`config.mk`:
```
export PLATFORM = asap7
export DESIGN_NAME = hazard_fwd_unit
export DESIGN_NICKNAME = d
export VERILOG_FILES = /design/src/rtl/hazard_fwd_unit.sv
export SDC_FILE = /design/constraint.sdc
export NUM_CORES = 1
export LEC_CHECK = 0
export ABC_AREA = 0
export BUFFER_PORTS_ARGS = -buffer_cell BUFx3_ASAP7_75t_R
export CAP_MARGIN = 20
export CORE_MARGIN = 1
export CORE_UTILIZATION = 50
export CORNER = BC
export DETAILED_ROUTE_END_ITERATION = 8
export GPL_ROUTABILITY_DRIVEN = 0
export HOLD_SLACK_MARGIN = 2.0
export PLACE_DENSITY = 0.71
export SLEW_MARGIN = 40
export SYNTH_ARGS = -nofsm -noshare
export SYNTH_HDL_FRONTEND = slang
export SYNTH_SLANG_ARGS = --single-unit
```
`constraint.sdc`:
```
# times in ps, capacitances in fF
create_clock -name clk -period 780 [get_ports clk]
set_input_delay 156 -clock clk [delete_from_list [all_inputs] [get_ports clk]]
set_output_delay 156 -clock clk [all_outputs]
set_load 3 [all_outputs]
```
`src/rtl/hazard_fwd_unit.sv`:
```
// rtl/hazard_fwd_unit.sv - D-stage hazard detection, forward selects and HI/LO busy tracking
module hazard_fwd_unit #(
  parameter int MULT_CYC = 5,
  parameter int DIV_CYC  = 10
) (
  input  logic       clk,
  input  logic       reset,
  input  logic [4:0] d_rs,
  input  logic [4:0] d_rt,
  input  logic [1:0] d_rs_tuse,
  input  logic [1:0] d_rt_tuse,
  input  logic [4:0] d_a3,
  input  logic [1:0] d_tnew,
  input  logic       d_md_use,
  input  logic       d_md_start,
  input  logic       d_md_div,
  output logic       stall,
  output logic [1:0] rsd_sel,
  output logic [1:0] rtd_sel,
  output logic       md_busy
);

  logic [4:0] e_a3_q, e_a3_d, m_a3_q, m_a3_d, w_a3_q, w_a3_d;
  logic [1:0] e_tnew_q, e_tnew_d, m_tnew_q, m_tnew_d;
  logic [3:0] cnt_q, cnt_d;
  logic [2:0] rs_res, rt_res;
  logic       data_stall, md_stall;

  // Returns {stall, sel} for one source operand; only the youngest match counts.
  function automatic logic [2:0] resolve(
    input logic [4:0] src,
    input logic [1:0] tuse,
    input logic [4:0] ea3,
    input logic [1:0] etn,
    input logic [4:0] ma3,
    input logic [1:0] mtn,
    input logic [4:0] wa3
  );
    logic       hit;
    logic [1:0] tn;
    logic [1:0] sel;
    hit = 1'b0;
    tn  = 2'd0;
    sel = 2'b00;
    if (ea3 != 5'd0 && ea3 == src) begin
      hit = 1'b1; tn = etn; sel = 2'b11;
    end else if (ma3 != 5'd0 && ma3 == src) begin
      hit = 1'b1; tn = mtn; sel = 2'b01;
    end else if (wa3 != 5'd0 && wa3 == src) begin
      hit = 1'b1; tn = 2'd0; sel = 2'b10;
    end
    if (!hit || tn != 2'd0) sel = 2'b00;
    return {hit && (tuse != 2'd3) && (tn > tuse), sel};
  endfunction

  always_comb begin
    rs_res     = resolve(d_rs, d_rs_tuse, e_a3_q, e_tnew_q, m_a3_q, m_tnew_q, w_a3_q);
    rt_res     = resolve(d_rt, d_rt_tuse, e_a3_q, e_tnew_q, m_a3_q, m_tnew_q, w_a3_q);
    data_stall = rs_res[2] | rt_res[2];
    md_stall   = d_md_use && (cnt_q != 4'd0);
    stall      = data_stall | md_stall;
    rsd_sel    = rs_res[1:0];
    rtd_sel    = rt_res[1:0];
    md_busy    = (cnt_q != 4'd0);
  end

  always_comb begin
    w_a3_d   = m_a3_q;
    m_a3_d   = e_a3_q;
    m_tnew_d = (e_tnew_q == 2'd0) ? 2'd0 : e_tnew_q - 2'd1;
    e_a3_d   = stall ? 5'd0 : d_a3;
    e_tnew_d = stall ? 2'd0 : d_tnew;
    cnt_d    = cnt_q;
    if (!stall && d_md_start)
      cnt_d = d_md_div ? 4'(DIV_CYC) : 4'(MULT_CYC);
    else if (cnt_q != 4'd0)
      cnt_d = cnt_q - 4'd1;
  end

  always_ff @(posedge clk) begin
    if (reset) begin
      e_a3_q   <= 5'd0;
      e_tnew_q <= 2'd0;
      m_a3_q   <= 5'd0;
      m_tnew_q <= 2'd0;
      w_a3_q   <= 5'd0;
      cnt_q    <= 4'd0;
    end else begin
      e_a3_q   <= e_a3_d;
      e_tnew_q <= e_tnew_d;
      m_a3_q   <= m_a3_d;
      m_tnew_q <= m_tnew_d;
      w_a3_q   <= w_a3_d;
      cnt_q    <= cnt_d;
    end
  end

endmodule

```
`asap7_excerpts/config.mk`:
```
# From asap7/config.mk (excerpt)
# A value set with ?= is a default, which the design's own settings replace.
export DONT_USE_CELLS          = *x1p*_ASAP7* *xp*_ASAP7*
export DONT_USE_CELLS          += SDF* ICG*
export IO_PLACER_H             ?= M4
export IO_PLACER_V             ?= M5
export PLACE_DENSITY ?= 0.60
export MIN_ROUTING_LAYER       ?= M2
export MIN_CLK_ROUTING_LAYER   ?= M4
export MAX_ROUTING_LAYER       ?= M7
```
`asap7_excerpts/tech.lef`:
```
# From asap7/lef/asap7_tech_1x_201209.lef (excerpt)
LAYER M2
  TYPE ROUTING ;
  DIRECTION HORIZONTAL ;
  WIDTH 0.018 ;
  PITCH 0.045 0.036 ;
END M2
LAYER M3
  TYPE ROUTING ;
  DIRECTION VERTICAL ;
  PITCH 0.036 ;
  WIDTH 0.018 ;
END M3
LAYER M4
  TYPE ROUTING ;
  DIRECTION HORIZONTAL ;
  PITCH 0.048 ;
  WIDTH 0.024 ;
END M4
LAYER M5
  TYPE ROUTING ;
  DIRECTION VERTICAL ;
  PITCH 0.048 ;
  WIDTH 0.024 ;
END M5
LAYER M6
  TYPE ROUTING ;
  DIRECTION HORIZONTAL ;
  PITCH 0.064 ;
  WIDTH 0.032 ;
END M6
LAYER M7
  TYPE ROUTING ;
  DIRECTION VERTICAL ;
  PITCH 0.064 ;
  WIDTH 0.032 ;
  TYPE ROUTING ;
  DIRECTION VERTICAL ;
END M7
# From asap7/lef/asap7sc7p5t_28_R_1x_220121a.lef (excerpt)
SITE asap7sc7p5t
  CLASS CORE ;
  SIZE 0.054 BY 0.270 ;
END asap7sc7p5t
```
`asap7_excerpts/setRC.tcl`:
```
# From asap7/setRC.tcl (excerpt)
# kohm/um and fF/um, for estimates until the routed wires are extracted.
set_layer_rc -layer M2 -resistance 4.62311E-02 -capacitance 1.84542E-01
set_layer_rc -layer M3 -resistance 3.63251E-02 -capacitance 1.53955E-01
set_layer_rc -layer M4 -resistance 2.03083E-02 -capacitance 1.89434E-01
set_layer_rc -layer M5 -resistance 1.93005E-02 -capacitance 1.71593E-01
set_layer_rc -layer M6 -resistance 1.18619E-02 -capacitance 1.76146E-01
set_layer_rc -layer M7 -resistance 1.25311E-02 -capacitance 1.47030E-01
set_wire_rc -signal -resistance 3.23151E-02 -capacitance 1.73323E-01
set_wire_rc -clock -resistance 5.13971E-02 -capacitance 1.44549E-01
```
`asap7_excerpts/cells.lib`:
```
/* Parts of the Liberty data used for synthesis and timing (excerpt, values as in the source).
   Cells: for some kinds of gate, the type with the most total area after synthesis. It also covers
   part of the worst setup path after layout. Some of that path's arcs have their delay table, with
   only the index points near the path's slews and loads. Of an arc's conditions, only those that
   set its delay on the path are kept. Further tables are examples, with their first few index
   points only. Units and nominal conditions, the same in each file, are given once. Other cells,
   attributes and tables are omitted. */
/* asap7/lib/NLDM/asap7sc7p5t_INVBUF_RVT_FF_nldm_220122.lib.gz */
library (asap7sc7p5t_INVBUF_RVT_FF_nldm_211120) {
  delay_model : table_lookup;
  capacitive_load_unit (1,ff);
  leakage_power_unit : "1pW";
  time_unit : "1ps";
  voltage_unit : "1V";
  nom_temperature : 0;
  nom_voltage : 0.77;
  operating_conditions (PVT_0P77V_0C) {
    process : 1;
    temperature : 0;
    voltage : 0.77;
  }
  lu_table_template (delay_template_7x7_x1) {
    variable_1 : input_net_transition;
    variable_2 : total_output_net_capacitance;
  }
  cell (BUFx3_ASAP7_75t_R) {
    area : 0.08748;
    pin (Y) {
      direction : output;
      function : "A";
      timing () {
        related_pin : "A";
        timing_sense : positive_unate;
        timing_type : combinational;
        cell_rise (delay_template_7x7_x1) {
          index_1 ("5, 10, 20");
          index_2 ("2.88, 5.76");
          values ( \
            "13.2707, 16.1685", \
            "14.7776, 17.6644", \
            "17.495, 20.3944" \
          );
        }
      }
    }
    pin (A) {
      direction : input;
      capacitance : 0.693513;
    }
  }
  cell (INVx1_ASAP7_75t_R) {
    area : 0.04374;
    pin (Y) {
      direction : output;
      function : "!A";
      timing () {
        related_pin : "A";
        timing_sense : negative_unate;
        timing_type : combinational;
        cell_rise (delay_template_7x7_x1) {
          index_1 ("20, 40");
          index_2 ("0.72, 1.44");
          values ( \
            "8.68634, 11.5546", \
            "11.5826, 15.3862" \
          );
        }
      }
    }
    pin (A) {
      direction : input;
      capacitance : 0.683716;
    }
  }
}
/* asap7/lib/NLDM/asap7sc7p5t_OA_RVT_FF_nldm_211120.lib.gz */
library (asap7sc7p5t_OA_RVT_FF_nldm_211120) {
  lu_table_template (delay_template_7x7_x1) {
    variable_1 : input_net_transition;
    variable_2 : total_output_net_capacitance;
  }
  cell (OA211x2_ASAP7_75t_R) {
    area : 0.11664;
    pin (Y) {
      direction : output;
      function : "(A1 * B * C) + (A2 * B * C)";
      timing () {
        related_pin : "B";
        timing_sense : positive_unate;
        timing_type : combinational;
        when : "(A1 * A2 * C)";
        cell_fall (delay_template_7x7_x1) {
          index_1 ("5, 10, 20");
          index_2 ("1.44, 2.88, 5.76");
          values ( \
            "25.5709, 28.4498, 33.0229", \
            "27.1545, 30.0301, 34.6137", \
            "30.2822, 33.1619, 37.7473" \
          );
        }
      }
    }
    pin (A1) {
      direction : input;
      capacitance : 0.541166;
    }
    pin (A2) {
      direction : input;
      capacitance : 0.570419;
    }
    pin (B) {
      direction : input;
      capacitance : 0.437017;
    }
    pin (C) {
      direction : input;
      capacitance : 0.447261;
    }
  }
}
/* asap7/lib/NLDM/asap7sc7p5t_SIMPLE_RVT_FF_nldm_211120.lib.gz */
library (asap7sc7p5t_SIMPLE_RVT_FF_nldm_250407) {
  lu_table_template (delay_template_7x7) {
    variable_1 : input_net_transition;
    variable_2 : total_output_net_capacitance;
  }
  power_lut_template (power_template_7x7) {
    variable_1 : input_transition_time;
    variable_2 : total_output_net_capacitance;
  }
  cell (NOR2x1_ASAP7_75t_R) {
    area : 0.08748;
    cell_leakage_power : 45.8729;
    leakage_power () {
      value : 45.8729;
    }
    pin (Y) {
      direction : output;
      function : "(!A * !B)";
    }
    pin (A) {
      direction : input;
      capacitance : 1.08944;
    }
    pin (B) {
      direction : input;
      capacitance : 1.10419;
    }
  }
  cell (OR4x1_ASAP7_75t_R) {
    area : 0.10206;
    pin (Y) {
      direction : output;
      function : "(A) + (B) + (C) + (D)";
      timing () {
        related_pin : "D";
        timing_sense : positive_unate;
        timing_type : combinational;
        cell_fall (delay_template_7x7) {
          index_1 ("10, 20");
          index_2 ("0.72, 1.44");
          values ( \
            "26.2724, 29.148", \
            "27.7786, 30.6621" \
          );
        }
      }
    }
    pin (A) {
      direction : input;
      capacitance : 0.65693;
    }
    pin (B) {
      direction : input;
      capacitance : 0.613645;
    }
    pin (C) {
      direction : input;
      capacitance : 0.612334;
    }
    pin (D) {
      direction : input;
      capacitance : 0.630443;
    }
  }
  cell (XNOR2x2_ASAP7_75t_R) {
    area : 0.16038;
    cell_leakage_power : 154.365;
    leakage_power () {
      value : 154.365;
    }
    pin (Y) {
      direction : output;
      function : "(A * B) + (!A * !B)";
      timing () {
        related_pin : "B";
        timing_sense : negative_unate;
        timing_type : combinational;
        when : "!A";
        cell_fall (delay_template_7x7) {
          index_1 ("10, 20");
          index_2 ("1.44, 2.88");
          values ( \
            "25.7601, 28.3497", \
            "27.6704, 30.2613" \
          );
        }
      }
      internal_power () {
        related_pin : "B";
        rise_power (power_template_7x7) {
          index_1 ("5, 10");
          index_2 ("1.44, 2.88");
          values ( \
            "1.28126, 1.30148", \
            "1.26902, 1.28803" \
          );
        }
      }
    }
    pin (A) {
      direction : input;
      capacitance : 1.08224;
    }
    pin (B) {
      direction : input;
      capacitance : 1.01434;
    }
  }
}
/* asap7/lib/NLDM/asap7sc7p5t_SEQ_RVT_FF_nldm_220123.lib */
library (asap7sc7p5t_SEQ_RVT_FF_nldm_220123) {
  power_lut_template (passive_power_template_7x1) {
    variable_1 : input_transition_time;
  }
  cell (DFFHQNx1_ASAP7_75t_R) {
    area : 0.2916;
    leakage_power () {
      value : 150.698;
    }
    pin (QN) {
      direction : output;
      function : "IQN";
    }
    pin (CLK) {
      direction : input;
      capacitance : 0.52201;
      internal_power () {
        when : "(!D * !QN)";
        fall_power (passive_power_template_7x1) {
          index_1 ("5, 10, 20");
          values ( \
            "0.729938, 0.724046, 0.718802" \
          );
        }
      }
    }
    pin (D) {
      direction : input;
      capacitance : 0.62135;
    }
    ff (IQN,IQNN) {
      clocked_on : "CLK";
      next_state : "!D";
    }
  }
}
```
Use of the excerpt's cells after synthesis.
Instances and area: DFFHQNx1 (count 23, total area 6.707 um2); XNOR2x2 (count 17, total area 2.726 um2); NOR2x1 (count 14, total area 1.225 um2); OR4x1 (count 8, total area 0.816 um2); INVx1 (count 9, total area 0.394 um2); OA211x2 (count 3, total area 0.350 um2); other types (20) (count 78, total area 8.675 um2); total (count 152, total area 20.893 um2).

Slew, load and delay along the final worst setup path. Loads are pin plus wire capacitance. Wire resistance can move a delay away from a plain table lookup.

Kind: input to output. Input arrival: 156.0 ps.

Arc by arc: BUFx3 (pins A to Y, edge in and out rise to rise, input wire delay 0.1 ps, input transition 0.2 ps, fanout 3, load 3.48 fF, cell delay 12.3 ps); XNOR2x2 (pins B to Y, edge in and out rise to fall, input wire delay 0.2 ps, input transition 10.3 ps, fanout 1, load 0.84 fF, cell delay 24.7 ps); OR3x1 (pins B to Y, edge in and out fall to fall, input wire delay 0.1 ps, input transition 7.5 ps, fanout 2, load 1.68 fF, cell delay 22.9 ps); OR2x2 (pins B to Y, edge in and out fall to fall, input wire delay 0.2 ps, input transition 13.6 ps, fanout 4, load 2.67 fF, cell delay 20.7 ps); OR4x1 (pins D to Y, edge in and out fall to fall, input wire delay 0.4 ps, input transition 11.4 ps, fanout 1, load 0.60 fF, cell delay 26.0 ps); OA211x2 (pins B to Y, edge in and out fall to fall, input wire delay 0.0 ps, input transition 9.4 ps, fanout 2, load 1.25 fF, cell delay 26.5 ps); OA211x2 (pins A1 to Y, edge in and out fall to fall, input wire delay 0.1 ps, input transition 10.6 ps, fanout 8, load 6.32 fF, cell delay 30.7 ps); INVx1 (pins A to Y, edge in and out fall to rise, input wire delay 1.9 ps, input transition 25.3 ps, fanout 1, load 0.88 fF, cell delay 10.1 ps); BUFx3 (pins A to Y, edge in and out rise to rise, input wire delay 0.1 ps, input transition 11.8 ps, fanout 1, load 3.16 fF, cell delay 15.5 ps).

Arrival time: 348.8 ps. Required time: 624.0 ps. Slack: 275.2 ps.

==> results.toml <==
[power]
cellInternalPower_mw = 0.0914
switching_share = 0.300
clockPowerShare = 0.206
powerDensity_mw_per_mm2 = 5210
power_frac_comb = 0.352
power.switching_mw = 0.0392
ir_worst_vdd_uv = 1590
leakagePower_nw = 16.7
pwr-share-seq = 0.442

[logic_synthesis]
yosysTopAreaCell = "DFFHQNx1"
synth-seq-area-share = 0.321
synth_cell_types = 26
synthTopCellsByArea = "DFFHQNx1 (32%), XNOR2x2 (13%), XOR2x2 (8.4%)"
syn_area_per_cell_um2 = 0.137
synth_area_um2 = 20.9
netlist.area_leader.share = 0.321
syn-num-nets = 178
yosys_warnings = 1
syn_inst = 152
synth.ff_latch_count = 23

[global_route]
grt_pass1_vias = 1405
overflow = 0
grt_max_degree = 18
grt_pass1_wl_um = 586
grt_usage = 0.0657

[setup_path]
critPathMaxFanout = 8
crit_arrival_ps = 349
cp-start-kind = "primary input"
cp-end-kind = "output port"
crit_required_ps = 624
path_class = "in -> out"

[cts]
post-cts-setup-buffer-count = 0
clkSinkCount = 23
clockBufferDepth = 2
cts_tree = "built"
htree_num_levels = 1
clockRootBuffer = "BUFx2"
hold_buffers = 0
clkSlewWorstSetupHoldPaths_ps = 27
numCtsBuffers = 3
worstSkewPairLatency_ps = 35
cts-resized-gates = 0

[sta]
worstMarginPinSlew_ps = 51.7
rsz0062_at_grt = "false"
hold_viol_final = 0
min_period_ps = 505
fin_hold_ws_ps = 42.0
final.setup.worst_slack_ps = 275
period_share = 0.647
timing.setup.tns_ps = 0
relSlewSlack = 0.839
fmax_ghz = 1.98
finalSetupViolCount = 0
slew_viol_final = 0
clock-skew-final_ps = 2.75

[floorplanning]
die_area_um2 = 71.6
die_x_um = 8.46
std_cell_rows = 23
die_y_um = 8.46
coreArea_um2 = 39.9
initial_utilization = 0.524
ios = 32

[cells_and_area]
fillerInstances = 217
synthToLayoutAreaGrowth_pct = 19.8
diodes = 0
layout-drive-gt1-share = 0.415
nets = 210
final_core_util = 0.627

[route]
wl_per_cell_um = 1.59
wl_m4_um = 30
firstDrtPassIters = 2
drt_iter0_markers = 40
vias_per_cell = 6.30
wl_um = 365
drc = 0
wl_m2_um = 138
wl_m3_um = 181
ant_nets = 0
vias = 1443

[hold_path]
hp-class = "reg -> reg"

[placed_design]
pre_cts_ws_ps = 277
dp_hpwl_um = 313
portBuffers = 31

[status]
status = "finished, final reports clean"

[flow_run]
cap_violations = 0
-- cell usage after synthesis --
library cell   n
XOR2x2        11
AOI21x1        1
XNOR2x2       17
AND5x1         2
AO22x1         1
AND2x2         3
AND3x1        12
OR2x2          4
AND5x2         1
BUFx6f         1
NOR3x1         1
INVx1          9
NOR2x1        14
BUFx2          3
AND4x1         6
XNOR2x1        3
NAND3x1        1
AO221x1        2
OR4x1          8
OR3x1         10
DFFHQNx1      23
AO21x1         4
NAND2x1        8
AO32x1         2
OA211x2        3
OA21x2         2
-- cell usage in the layout (no fill, tap or decap), drive strengths merged, types with 4 or more instances in the layout --
| master | n |
|---|---|
| AND3 | 12 |
| AND4 | 6 |
| OR4 | 8 |
| DFFHQN | 23 |
| NAND2 | 8 |
| BUF | 35 |
| INV | 9 |
| XOR2 | 11 |
| AO21 | 4 |
| OR2 | 4 |
| NOR2 | 14 |
| XNOR2 | 20 |
| OR3 | 10 |
-- layout make-up --
class	count	area [um^2]	area share
inverters	9	0.394	0.0157
flip-flops and latches	23	6.71	0.268
multi-input cells	116	13.4	0.536
repair buffers	31	2.71	0.108
clock buffers	4	0.452	0.0181
well taps	46	1.34	0.0536
-- layer usage --
layer,share of wire,track usage,up-vias
M4,0.082,0.0222,19
M2,0.38,0.137,760
M5,0.038,0.0202,0
M3,0.50,0.139,78
M7,0,0,-
M1,-,-,586
M6,0,0,0
-- state kept, by name, summed over array words and instances, names as in the netlist --
register and flops:
e_a3_q 5, m_a3_q 5, w_a3_q 5, cnt_q 4
e_tnew_q 2, m_tnew_q 2
-- kinds of logic (layout without fill, tap and decap cells) --
logic type | after synthesis | after routing | synth area share
buf+inv | 13 | 44 | 0.0363
xor+xnor | 31 | 31 | 0.240
flops | 23 | 23 | 0.321
simple gates | 70 | 70 | 0.322
compound gates | 15 | 15 | 0.0803
-- path summary, 6_finish.rpt --
| check | start | end | slack (ps) | cells past startpoint |
|---|---|---|---|---|
| worst max register to register | e_a3_q[3] | cnt_q[1] | 513 | 8 |
| worst max-delay path | d_rs[3] | stall | 275 | 9 |
| worst min-delay path | cnt_q[3] | cnt_q[3] | 42 | 2 |
| worst min register to register | cnt_q[3] | cnt_q[3] | 42 | 2 |
-- power groups by stage --
stage | Sequential [mW] | Clock, mW | Combinational (mW)
global placement | 0.0593 | 0 | 0.0453
global route | 0.0581 | 0.0285 | 0.0475
CTS | 0.0576 | 0.0273 | 0.0459
floorplan | 0.0584 | 0 | 0.0372
finish | 0.0577 | 0.0270 | 0.0459
detailed placement | 0.0594 | 0 | 0.0458
-- worst max-delay path: stages --
cell	delay, ps
BUFx3	12
XNOR2x2	25
OR3x1	23
OR2x2	21
OR4x1	26
OA211x2	27
OA211x2	31
INVx1	10
BUFx3	15
-- stage by stage --
stage	cells	power, mW	area (um^2)
2_1_floorplan	152	0.0957	20.9
3_3_place_gp	225	0.105	24.6
3_5_place_dp	225	0.105	24.6
4_1_cts	229	0.131	25.0
5_1_grt	229	0.134	25.0
6_report	229	0.131	25.0
Note: power is estimated with default switching activity, not from simulation.
